[src/rtl/fast_slow_pkg.sv]
// rtl/fast_slow_pkg.sv - shared types and constants for the slow/fast sample paths
//
// Purpose : drop-counter sizing, default sample type and a saturating
//           increment helper used by the sample transfer blocks.
package fast_slow_pkg;

  localparam int                  DROP_CNT_W   = 8;
  localparam logic [DROP_CNT_W-1:0] DROP_CNT_MAX = 8'd255;

  typedef logic [15:0] sample_t;

  function automatic logic [DROP_CNT_W-1:0] sat_inc(input logic [DROP_CNT_W-1:0] i_val);
    return (i_val == DROP_CNT_MAX) ? i_val : i_val + DROP_CNT_W'(1);
  endfunction

endpackage

[src/rtl/sync_fwft_fifo.sv]
// rtl/sync_fwft_fifo.sv - single-clock first-word-fall-through FIFO
//
// Purpose : small register-array FIFO; the head word is visible on o_data
//           whenever o_empty is low.
// Ports   : i_clk/i_rst  clock and synchronous active-high reset
//           i_push/i_data write request and word
//           i_pop        consume head word (ignored while empty)
//           o_data       head word
//           o_full/o_empty/o_level occupancy
module sync_fwft_fifo #(
  parameter int WIDTH = 16,
  parameter int DEPTH = 4
) (
  input  logic                     i_clk,
  input  logic                     i_rst,
  input  logic                     i_push,
  input  logic [WIDTH-1:0]         i_data,
  input  logic                     i_pop,
  output logic [WIDTH-1:0]         o_data,
  output logic                     o_full,
  output logic                     o_empty,
  output logic [$clog2(DEPTH):0]   o_level
);

  localparam int PTR_W = $clog2(DEPTH);

  logic [WIDTH-1:0] r_mem [DEPTH];
  logic [PTR_W-1:0] r_wr_ptr;
  logic [PTR_W-1:0] r_rd_ptr;
  logic [PTR_W:0]   r_level;

  logic w_pop_ok;
  logic w_push_ok;

  assign o_full    = (r_level == (PTR_W+1)'(DEPTH));
  assign o_empty   = (r_level == '0);
  assign w_pop_ok  = i_pop & ~o_empty;
  // A push into a full FIFO is still legal when the head leaves on the same edge.
  assign w_push_ok = i_push & (~o_full | w_pop_ok);

  always_ff @(posedge i_clk) begin
    if (i_rst) begin
      r_wr_ptr <= '0;
      r_rd_ptr <= '0;
      r_level  <= '0;
      // Storage is cleared so stale words can never surface after a reset.
      for (int i = 0; i < DEPTH; i++) r_mem[i] <= '0;
    end else begin
      if (w_push_ok) begin
        r_mem[r_wr_ptr] <= i_data;
        r_wr_ptr        <= r_wr_ptr + PTR_W'(1);
      end
      if (w_pop_ok) r_rd_ptr <= r_rd_ptr + PTR_W'(1);
      case ({w_push_ok, w_pop_ok})
        2'b10:   r_level <= r_level + (PTR_W+1)'(1);
        2'b01:   r_level <= r_level - (PTR_W+1)'(1);
        default: r_level <= r_level;
      endcase
    end
  end

  assign o_data  = r_mem[r_rd_ptr];
  assign o_level = r_level;

endmodule

[src/rtl/data_slow_to_fast_rx.sv]
// rtl/data_slow_to_fast_rx.sv - slow-to-fast sample receiver with FWFT buffer
//
// Purpose : synchronizes the slow-domain valid level into Clk_Fast, captures
//           Data_In_Slow on each rising edge of it, buffers samples and hands
//           them out over valid/ready with sticky overflow accounting.
// Ports   : Clk_Fast/Rst             clock, synchronous active-high reset
//           Data_In_Slow/Valid_In_Slow held word and level flag from slow side
//           Data_Out_Fast/Valid_Out_Fast/Ready_In_Fast  output handshake
//           Fill_Level               words stored
//           Overflow/Drop_Count/Clear_Overflow  drop accounting
module data_slow_to_fast_rx
  import fast_slow_pkg::*;
#(
  parameter int WIDTH       = 16,
  parameter int SYNC_STAGES = 2,
  parameter int FIFO_DEPTH  = 4
) (
  input  logic                          Clk_Fast,
  input  logic                          Rst,
  input  logic [WIDTH-1:0]              Data_In_Slow,
  input  logic                          Valid_In_Slow,
  output logic [WIDTH-1:0]              Data_Out_Fast,
  output logic                          Valid_Out_Fast,
  input  logic                          Ready_In_Fast,
  output logic [$clog2(FIFO_DEPTH):0]   Fill_Level,
  output logic                          Overflow,
  output logic [DROP_CNT_W-1:0]         Drop_Count,
  input  logic                          Clear_Overflow
);

  localparam int                ARM_W    = $clog2(SYNC_STAGES + 2);
  localparam logic [ARM_W-1:0]  ARM_DONE = ARM_W'(SYNC_STAGES + 1);

  logic [SYNC_STAGES-1:0] r_sync;
  logic                   r_sync_prev;
  logic [ARM_W-1:0]       r_arm_cnt;
  logic                   r_overflow;
  logic [DROP_CNT_W-1:0]  r_drop_cnt;

  logic w_sync_out;
  logic w_armed;
  logic w_rise;
  logic w_pop;
  logic w_full;
  logic w_empty;
  logic w_drop;
  logic w_push;

  assign w_sync_out = r_sync[SYNC_STAGES-1];
  assign w_armed    = (r_arm_cnt == ARM_DONE);

  // sync_prev always follows the chain, so a level already high when the arm
  // window closes is seen as "old" and never produces a rise.
  always_ff @(posedge Clk_Fast) begin
    if (Rst) begin
      r_sync      <= '0;
      r_sync_prev <= 1'b0;
      r_arm_cnt   <= '0;
    end else begin
      r_sync      <= {r_sync[SYNC_STAGES-2:0], Valid_In_Slow};
      r_sync_prev <= w_sync_out;
      if (!w_armed) r_arm_cnt <= r_arm_cnt + ARM_W'(1);
    end
  end

  assign w_rise = w_armed & w_sync_out & ~r_sync_prev;
  assign w_pop  = Valid_Out_Fast & Ready_In_Fast;
  assign w_drop = w_rise & w_full & ~w_pop;
  assign w_push = w_rise & ~w_drop;

  // A drop in the same cycle as a clear wins and restarts the count at one.
  always_ff @(posedge Clk_Fast) begin
    if (Rst) begin
      r_overflow <= 1'b0;
      r_drop_cnt <= '0;
    end else if (w_drop) begin
      r_overflow <= 1'b1;
      r_drop_cnt <= Clear_Overflow ? DROP_CNT_W'(1) : sat_inc(r_drop_cnt);
    end else if (Clear_Overflow) begin
      r_overflow <= 1'b0;
      r_drop_cnt <= '0;
    end
  end

  sync_fwft_fifo #(
    .WIDTH (WIDTH),
    .DEPTH (FIFO_DEPTH)
  ) u_fifo (
    .i_clk   (Clk_Fast),
    .i_rst   (Rst),
    .i_push  (w_push),
    .i_data  (Data_In_Slow),
    .i_pop   (w_pop),
    .o_data  (Data_Out_Fast),
    .o_full  (w_full),
    .o_empty (w_empty),
    .o_level (Fill_Level)
  );

  assign Valid_Out_Fast = ~w_empty;
  assign Overflow       = r_overflow;
  assign Drop_Count     = r_drop_cnt;

endmodule

[config.mk]
export PLATFORM = ihp-sg13g2
export DESIGN_NAME = data_slow_to_fast_rx
export DESIGN_NICKNAME = d
export VERILOG_FILES = /design/src/rtl/fast_slow_pkg.sv /design/src/rtl/sync_fwft_fifo.sv /design/src/rtl/data_slow_to_fast_rx.sv
export SDC_FILE = /design/constraint.sdc
export NUM_CORES = 1
export LEC_CHECK = 0
export ABC_AREA = 0
export BUFFER_PORTS_ARGS = -buffer_cell sg13g2_buf_2
export CORE_UTILIZATION = 28
export CTS_CLUSTER_DIAMETER = 40
export DETAILED_ROUTE_END_ITERATION = 10
export PLACE_DENSITY_LB_ADDON = 0.05
export SLEW_MARGIN = 20
export SYNTH_ARGS = -nofsm -noshare
export SYNTH_HDL_FRONTEND = slang
export SYNTH_SLANG_ARGS = --single-unit
[constraint.sdc]
create_clock -name Clk_Fast -period 1.4 [get_ports Clk_Fast]
set_input_delay 0.14 -clock Clk_Fast [delete_from_list [all_inputs] [get_ports Clk_Fast]]
set_output_delay 0.14 -clock Clk_Fast [all_outputs]
set_load 0.005 [all_outputs]
==> results of run 1 <==
layout make-up:
class,count,area [µm²],share of cell area
clock buffer,17,749,0.0780
clock inverter,9,49.0,0.00510
inverter,40,218,0.0227
tie,87,631,0.0657
multi-input combinational,247,2900,0.302
sequential,87,4260,0.444
timing repair buffer,89,797,0.0829
where the power goes:
group / internal (mW) / switching, mW / total, mW
Clock: 1.73 / 0.812 / 2.54
Combinational: 0.0652 / 0.0929 / 0.158
Sequential: 3.38 / 0.00413 / 3.38
sequential cells by signal (all words and copies together) (netlist names), named ones only:
name / cells
r_sync: 2
u_fifo.r_mem: 64
r_sync_prev: 1
Drop_Count: 8
u_fifo.r_wr_ptr: 2
Overflow: 1
r_arm_cnt: 2
u_fifo.o_level: 3
u_fifo.r_rd_ptr: 2
layer usage:
| layer | vias up | GRT usage | part of all wire |
|---|---|---|---|
| Metal1 | 1667 | - | - |
| Metal2 | 1280 | 0.118 | 0.53 |
| Metal3 | 17 | 0.0859 | 0.46 |
| Metal4 | 0 | 0 | 0.0048 |
| Metal5 | - | 0 | 0 |
critical path, delay by kind of cell (launching register included):
kind	cells	cell delay, ps
compound gates	1	40
flops	1	190
simple gates	4	570
buf+inv	2	340
per-stage QoR:
| step | area [µm²] | cells | hold slack, ps | utilization | setup slack (ps) |
|---|---|---|---|---|---|
| floorplan | 8350 | 485 | 229 | - | 272 |
| global placement | 8730 | 545 | 259 | 0.325 | 137 |
| detailed placement | 8730 | 545 | 259 | 0.325 | 106 |
| CTS | 9550 | 572 | 3.68 | 0.355 | 69.4 |
| global route | 9600 | 576 | 1.64 | 0.357 | 5.67 |
| finish | 9600 | 576 | 26.1 | 0.357 | 134 |
Yosys cell counts (all sizes together), types with 7 or more instances:
| library cell | n |
|---|---|
| inv | 40 |
| nand2b | 21 |
| mux2 | 18 |
| o21ai | 49 |
| nand2 | 54 |
| mux4 | 16 |
| a21oi | 11 |
| nor3 | 10 |
| nor2b | 21 |
| buf | 24 |
| or2 | 7 |
| dfrbpq | 87 |
| nor2 | 15 |
worst paths after layout:
check | start | cells past startpoint | end
max | r_arm_cnt[0] | 7 | u_fifo.r_mem[0][3]
min | Rst | 2 | Overflow
max reg2reg | r_arm_cnt[0] | 7 | u_fifo.r_mem[0][3]
min reg2reg | r_sync[0] | 1 | r_sync[1]
what timing repair did:
item	CTS	global route
endpoints found under the setup margin	0	24
hold buffers	1	1
endpoints found under the hold margin	1	2
setup buffers	0	3
gates resized for setup	0	3
kinds of logic after synthesis:
logic type	count (synthesis)	share of synthesized area
and+or+nand+nor	143	0.164
other	1	0.000940
buffers and inverters	64	0.0728
muxes	34	0.121
DFF	87	0.552
AOI/OAI and AO/OA	63	0.0757
xor gates and xnor gates	7	0.0132
==> flow_summary_export.csv, run 1 <==
group,metric,value,unit
run_status,status,"complete, but fails checks",
run_status,violations,"max-fanout violations",
clock_network,cts-root-buf,"buf_8",
critical_path,cp.required,1570,ps
timing,min_period_over_period,0.904,
clock_network,numCtsBuffers,17,
placed_design,place_congestion,0.475,
clock_network,cts.sinks,87,
floorplanning,core,26900,µm²
critical_path,crit_path_max_incr_delay,200,ps
logic_synthesis,synth_area_leaders,"dfrbpq_1 (55%), mux4_1 (7.9%), o21ai_1 (5.8%), nand2_1 (4.6%), mux2_1 (4.2%)",
power,vdd_drop_max,0.0111,V
logic_synthesis,ys_warn_count,1,
global_route,grt_pass1_wl,22.1,mm
timing,fin_setup_tns,0,ps
drt,dr.pass1.iters,4,
drt,drc,0,
timing,drv_slew,0,
logic_synthesis,netlist_instances,399,
timing,final.setup_skew,5.01,ps
drt,drt_wl_total,14.1,mm
floorplanning,fp.dieW,201,µm
logic_synthesis,syn_area_per_cell,19.4,µm²
power,power_density,633,nW/µm²
clock_network,cts_tree,"done",
global_route,grt_pass1_vias,3267,
global_route,grt_max_degree,17,
floorplanning,num_rows,43,
drt,final_antenna_net_count,0,
clock_network,clk_pin_slew,30,ps
floorplanning,nWellTaps,0,
timing,max_freq,0.790,GHz
drt,wl_metal2,7.53,mm
finish,fillCellCount,1751,
logic_synthesis,yosysUniqueCellTypes,33,
clock_network,cts_max_path_buffers,2,
timing,final-setup-viol-count,0,
critical_path,cp-end-kind,"flop",
drt,wl_metal3,6.51,mm
drt,wl_metal4,67,µm
finish,drive_gt1_frac,0.160,
critical_path,critPathKind,"flop to flop",
global_route,antenna_found_initial,0,
drt,avgRoutedWirePerCell,24.5,µm
finish,diodes,0,
logic_synthesis,synth_top_area_share,0.552,
power,power,6.08,mW
drt,vias_per_cell,5.15,
timing,worstMarginPinSlew,315,ps
logic_synthesis,ys_ff_latch,87,
global_route,grt_overflow_total,0,
run,max_cap_violations,0,
drt,detail_route.iter0.violations,111,
floorplanning,dieArea,40400,µm²
finish,syn_to_final_growth,24.4,%
min_path,hold_path_class,"input port to flop",
critical_path,arrival,1440,ps
timing,slew_headroom,0.874,
critical_path,crit_slowest_cell,"or2_1",
critical_path,worst-r2r-setup-slack,130,ps
critical_path,cp-start-kind,"flop",
critical_path,worstPathMaxFanout,8,
placed_design,port_buffers,49,
timing,drv_fanout,1,
timing,rsz0062_at_grt,"no",
logic_synthesis,synth_area,7720,µm²
floorplanning,die_y,201,µm
global_route,track_usage,0.0502,
power,p_leak,1120,nW
floorplanning,pin_count,50,
drt,vias,2964,
logic_synthesis,ys_seq_area_frac,0.552,
logic_synthesis,synthFlopType,"dfrbpq_1",
timing,period_minus_slack,1270,ps
placed_design,dp_hpwl,10.6,mm
clock_network,clkLatencyLatePin,300,ps
finish,nets,590,
clock_network,cts_htree_levels,4,
floorplanning,start_util,0.287,
critical_path,crit_chain,"nand2_1, or2_1, nor4_2, buf_2, buf_2, nand2_1, o21ai_1",
logic_synthesis,synth.largest_area_cell,"dfrbpq_1",
timing,hold_viol,0,
finish,layout_common_cells,"dfrbpq_1 (87), tiehi (87), buf_2 (61)",
Power figures use the tool's default switching activity.
==> inputs of run 2 (changes only) <==
- clock period: 1.4 -> 1.6 ns (I/O delays scaled with it)
==> run 2 against run 1 <==
- the flow still finishes with violations (max-fanout violations)
- routed wire length is 0.96% higher
- register-to-register slack improved by 150 ps
- combinational power decreased by 15%
- highest routed layer unchanged
- first-iteration DRC count down 15%
- hold slack better by 17 ps
- clock skew shrank 2.7 ps
- utilization is 0.32 points lower
- clock power down 12%
- sequential power fell by 12%
==> flow_summary_export.csv, run 2 (synthesized netlist as in run 1, its figures left out) <==
group,metric,value,unit
critical_path,cp-start-kind,"flop",
finish,syn_to_final_growth,23.2,%
drt,dr.pass1.iters,4,
finish,stdcell_area,9520,µm²
power,power_frac_comb,0.025,
critical_path,worst-r2r-setup-slack,280,ps
drt,vias_per_cell,5.19,
global_route,top_usage_layer,"Metal2",
finish,stdcell_count,566,
placed_design,preCtsSetupSlack,254,ps
timing,drv_fanout,1,
clock_network,cts_resized,0,
timing,final-setup-viol-count,0,
critical_path,cp.required,1440,ps
power,clkPwrFrac,0.418,
min_path,hold_path_class,"input port to flop",
finish,top_register,"u_fifo.r_mem",
timing,min_period_over_period,0.867,
clock_network,cts_tree,"done",
global_route,track_usage,0.0501,
clock_network,clkLatencyLatePin,300,ps
power,power_density,560,nW/µm²
global_route,grt_pass1_vias,3203,
placed_design,dp_hpwl,10.6,mm
global_route,grt_max_degree,17,
drt,detail_route.iter0.violations,94,
floorplanning,nWellTaps,0,
power,p_leak,1130,nW
critical_path,worstReg2RegEnd,"u_fifo.r_mem[1][5]",
placed_design,port_buffers,49,
run_status,violations,"max-fanout violations",
global_route,grt_overflow_total,0,
critical_path,cp-endpoint,"Data_Out_Fast[2]",
power,power_switching,800,µW
global_route,metal3_usage,0.0860,
drt,final_antenna_net_count,0,
timing,period_minus_slack,1390,ps
finish,drive_gt1_frac,0.150,
run_status,status,"complete, but fails checks",
drt,drt_wl_total,14.2,mm
floorplanning,core,26900,µm²
floorplanning,start_util,0.287,
timing,hold_viol,0,
clock_network,cts_htree_levels,4,
clock_network,clk_pin_slew,30,ps
drt,drc,0,
clock_network,cts.sinks,87,
clock_network,cts_setup_buffers,0,
critical_path,cp-end-kind,"output pin",
timing,slew_headroom,0.858,
power,vdd_drop_max,0.0314,V
power,power,5.33,mW
power,intPower,4.53,mW
placed_design,place_congestion,0.475,
critical_path,arrival,1230,ps
timing,max_freq,0.721,GHz
critical_path,reg2reg_depth,6,
critical_path,worstPathMaxFanout,7,
finish,diodes,0,
clock_network,cts-root-buf,"buf_8",
critical_path,timing.rr.start,"r_arm_cnt[0]",
floorplanning,fp.dieW,201,µm
clock_network,numCtsBuffers,17,
timing,fin_setup_tns,0,ps
clock_network,holdBufCountCts,1,
timing,worstMarginPinSlew,357,ps
timing,hold_ws,42.7,ps
global_route,use_metal2,0.117,
run,max_cap_violations,0,
placed_design,placed_area,8700,µm²
placed_design,dp_cells,539,
floorplanning,dieArea,40400,µm²
power,share_seq_of_total_power,0.556,
finish,fin_util,0.354,
timing,worst_slack,213,ps
floorplanning,pin_count,50,
global_route,use_metal4,0,
finish,largest_register_ffs,64,
floorplanning,num_rows,43,
floorplanning,die_y,201,µm
finish,fillCellCount,1726,
timing,final.setup_skew,2.35,ps
critical_path,critPathKind,"flop to output pin",
finish,layout_common_cells,"dfrbpq_1 (87), tiehi (87), buf_2 (56)",
global_route,antenna_found_initial,0,
clock_network,cts_max_path_buffers,2,
finish,nets,580,
timing,drv_slew,0,
timing,rsz0062_at_grt,"no",
drt,avgRoutedWirePerCell,25.2,µm
global_route,grt_pass1_wl,22.0,mm
power,p_sw_frac,0.150,
drt,vias,2935,
==> run 2: cell count changes in the layout (fill, tap and decap cells not counted) <==
cell	delta
buf_8	+2
buf_2	-5
buf_4	-3
nor3_2	-1
dlygate4sd3_1	-1
buf_1	-3
nor3_1	+1
==> run 2: final cells by class <==
| cell class | count | area [µm²] | area share |
|---|---|---|---|
| Sequential cell | 87 | 4260 | 0.448 |
| Multi-Input combinational cell | 247 | 2890 | 0.304 |
| Clock buffer | 17 | 749 | 0.0787 |
| Timing Repair Buffer | 79 | 717 | 0.0753 |
| Tie cell | 87 | 631 | 0.0663 |
| Inverter | 40 | 218 | 0.0229 |
| Clock inverter | 9 | 49.0 | 0.00515 |
==> run 2: per-layer routing <==
metal   part of all wire  routed length, µm
Metal2              0.52               7420
Metal3              0.48               6770
Metal4            0.0032                 46
Metal5                 0                  0
==> run 2: power by group through the flow <==
| stage | Combinational, mW | Clock [mW] | Sequential, mW |
|---|---|---|---|
| global route | 0.154 | 2.37 | 2.96 |
| finish | 0.135 | 2.23 | 2.96 |
| CTS | 0.136 | 2.29 | 2.96 |
| detailed placement | 0.135 | 0 | 2.99 |
| global placement | 0.135 | 0 | 2.99 |
| floorplan | 0.0906 | 0 | 2.99 |
==> run 2: critical path, cell delays in order, from the launching register on <==
cell and delay (ps):
dfrbpq_1 400, buf_8 200, mux4_1 240, buf_2 90
==> run 2: worst min path at each step <==
| stage | startpoint | to | slack, ps | cells after the start |
|---|---|---|---|---|
| global route | Data_In_Slow[13] | u_fifo.r_mem[0][13] | 20 | 3 |
| finish | Data_In_Slow[9] | u_fifo.r_mem[1][9] | 40 | 3 |
| CTS | Data_In_Slow[9] | u_fifo.r_mem[1][9] | 10 | 3 |
| detailed placement | r_sync[0] | r_sync[1] | 250 | 1 |
| global placement | r_sync[0] | r_sync[1] | 250 | 1 |
| floorplan | r_sync[0] | r_sync[1] | 250 | 1 |
==> inputs of run 3 (changes only) <==
- ABC_AREA: 0 -> 1
==> run 3 against run 2 <==
- the flow still finishes with violations (max-fanout violations)
- combinational power grew to 4.2 times the previous value
- sequential cell count stayed put
- global-route usage rose by 0.53 points
- synthesized cell count up 21%
- clock skew grew 11 ps
- hold slack improved by 25 ps
- largest power group unchanged
==> flow_summary_export.csv, run 3 <==
group,metric,value,unit
logic_synthesis,synth.largest_area_cell,"dfrbpq_1",
critical_path,crit_path_max_incr_delay,250,ps
drt,detail_route.iter0.violations,66,
clock_network,cts-root-buf,"buf_8",
finish,multi_input_area,2670,µm²
drt,final_antenna_net_count,0,
critical_path,arrival,1220,ps
timing,max_freq,0.722,GHz
floorplanning,fp.dieW,198,µm
critical_path,crit_chain,"buf_1, buf_1, a21oi_1, a22oi_1, buf_2",
run_status,violations,"max-fanout violations",
finish,largest_register_ffs,64,
critical_path,worst-r2r-setup-slack,220,ps
clock_network,clk_pin_slew,30,ps
global_route,grt_pass1_vias,3693,
logic_synthesis,yosysUniqueCellTypes,26,
logic_synthesis,synth_top_area_share,0.570,
global_route,grt_overflow_total,0,
critical_path,critPathKind,"flop to output pin",
power,p_leak,1050,nW
logic_synthesis,netlist_instances,484,
min_path,min_from,"Data_In_Slow[7]",
clock_network,clkLatencyLatePin,300,ps
drt,vias_per_cell,5.14,
drt,wl_metal4,134,µm
drt,avgRoutedWirePerCell,23.2,µm
clock_network,cts.sinks,87,
drt,drc,0,
logic_synthesis,ys_ff_latch,87,
global_route,antenna_found_initial,0,
timing,hold_viol,0,
drt,dr.pass1.iters,4,
floorplanning,start_util,0.290,
critical_path,crit_slowest_cell,"dfrbpq_1",
logic_synthesis,synth_most_common_cell,"nand2_1",
drt,wl_metal2,8.43,mm
global_route,track_usage,0.0554,
critical_path,cp.required,1440,ps
logic_synthesis,ys_seq_area_frac,0.570,
power,power_density,620,nW/µm²
run,max_cap_violations,0,
global_route,grt_pass1_wl,24.2,mm
timing,fin_setup_tns,0,ps
finish,syn_to_final_growth,26.9,%
timing,hold_ws,67.5,ps
power,vdd_drop_max,0.00939,V
clock_network,cts_tree,"done",
timing,rsz0062_at_grt,"no",
finish,fillCellCount,1738,
drt,drt_wl_total,15.4,mm
logic_synthesis,synthFlopType,"dfrbpq_1",
placed_design,port_buffers,49,
finish,top_register,"u_fifo.r_mem",
critical_path,cp-start-kind,"flop",
logic_synthesis,ys_warn_count,1,
timing,final.setup_skew,13.4,ps
floorplanning,die_y,198,µm
timing,min_period_over_period,0.865,
finish,final_common_cell,"nand2_1",
clock_network,numCtsBuffers,17,
floorplanning,nWellTaps,0,
clock_network,cts_htree_levels,4,
logic_synthesis,synth_area,7480,µm²
finish,layout_common_cells,"nand2_1 (111), dfrbpq_1 (87), tiehi (87), o21ai_1 (69), inv_1 (65)",
floorplanning,pin_count,50,
finish,drive_gt1_frac,0.131,
clock_network,cts_max_path_buffers,2,
finish,nets,677,
floorplanning,num_rows,42,
run_status,status,"complete, but fails checks",
placed_design,place_congestion,0.491,
timing,drv_fanout,1,
placed_design,dp_hpwl,11.8,mm
critical_path,timing.rr.start,"u_fifo.o_level[0]",
logic_synthesis,syn_area_per_cell,15.5,µm²
timing,slew_headroom,0.894,
logic_synthesis,synth_area_leaders,"dfrbpq_1 (57%), nand2_1 (11%), o21ai_1 (8.4%), a21oi_1 (5.9%), inv_1 (4.2%)",
drt,wl_metal3,6.80,mm
drt,vias,3407,
critical_path,cp-end-kind,"output pin",
logic_synthesis,synth_commonest_cells,"nand2_1 (111), dfrbpq_1 (87), o21ai_1 (69)",
min_path,hold_path_class,"input port to flop",
finish,register_area,4260,µm²
timing,period_minus_slack,1380,ps
finish,diodes,0,
timing,final-setup-viol-count,0,
critical_path,crit_buf_inv,3,
critical_path,crit_path_frequent_cell,"buf_1",
global_route,grt_max_degree,17,
floorplanning,core,25800,µm²
critical_path,worstPathMaxFanout,8,
timing,drv_slew,0,
critical_path,critPathTopFamily,"buffers and inverters",
timing,worstMarginPinSlew,267,ps
floorplanning,dieArea,39400,µm²
==> run 3: what timing repair did <==
| action | 4_1_cts | 5_1_grt |
|---|---|---|
| setup buffers | 0 | 4 |
| hold endpoints to repair | 1 | 0 |
| resized for setup | 0 | 4 |
| setup endpoints to repair | 0 | 18 |
| hold buffers | 2 | 0 |
==> run 3: routing by layer <==
metal	vias up	GRT usage	share of wire
Metal3	16	0.0920	0.44
Metal1	1918	-	-
Metal4	0	0	0.0087
Metal5	-	0	0
Metal2	1473	0.134	0.55
==> run 3: cell type report <==
| class | count | share of cell area |
|---|---|---|
| clock buffer | 17 | 0.0790 |
| clock inverter | 9 | 0.00516 |
| inverter | 61 | 0.0359 |
| multi-input combinational | 312 | 0.281 |
| sequential | 87 | 0.449 |
| tie | 87 | 0.0665 |
| timing repair buffer | 90 | 0.0833 |
==> run 3: final timing paths <==
kind / to / cells after the start
worst max-delay path: Data_Out_Fast[12] / 5
worst min-delay path: u_fifo.r_mem[2][7] / 3
worst max register to register: u_fifo.r_mem[1][11] / 10
worst min register to register: r_sync_prev / 2
==> run 3: worst reg2reg max path, stage by stage, from the launching register on <==
cell and delay (ps):
dfrbpq_1 210, nor2_2 90, inv_1 70, nor3_2 120
nor2_2 90, nand2_1 80, nor2_2 80, nor2_1 200
buf_2 200, nand2_1 70, o21ai_1 40
==> run 3: kinds of logic after synthesis <==
kind of cell | count (synthesis) | share of synthesized area
AND/OR/NAND/NOR | 175 | 0.184
AO/OA/AOI/OAI | 135 | 0.168
XOR/XNOR | 2 | 0.00388
other | 1 | 0.000970
flip-flops | 87 | 0.570
buffers and inverters | 84 | 0.0728
==> run 3: metrics by stage <==
stage	cells	worst slack (ps)	power [mW]	utilization	instance area, µm²
after floorplan	570	508	3.43	-	8100
after global placement	631	133	3.68	0.334	8620
after detailed placement	631	108	3.68	0.334	8620
after CTS	659	83.2	5.95	0.366	9450
after global routing	663	1.22	6.13	0.367	9490
final	663	215	5.88	0.367	9490
==> run 3: power by group <==
part,internal (mW),switching [mW]
Clock,1.51,0.717
Combinational,0.199,0.367
Sequential,3.04,0.0434
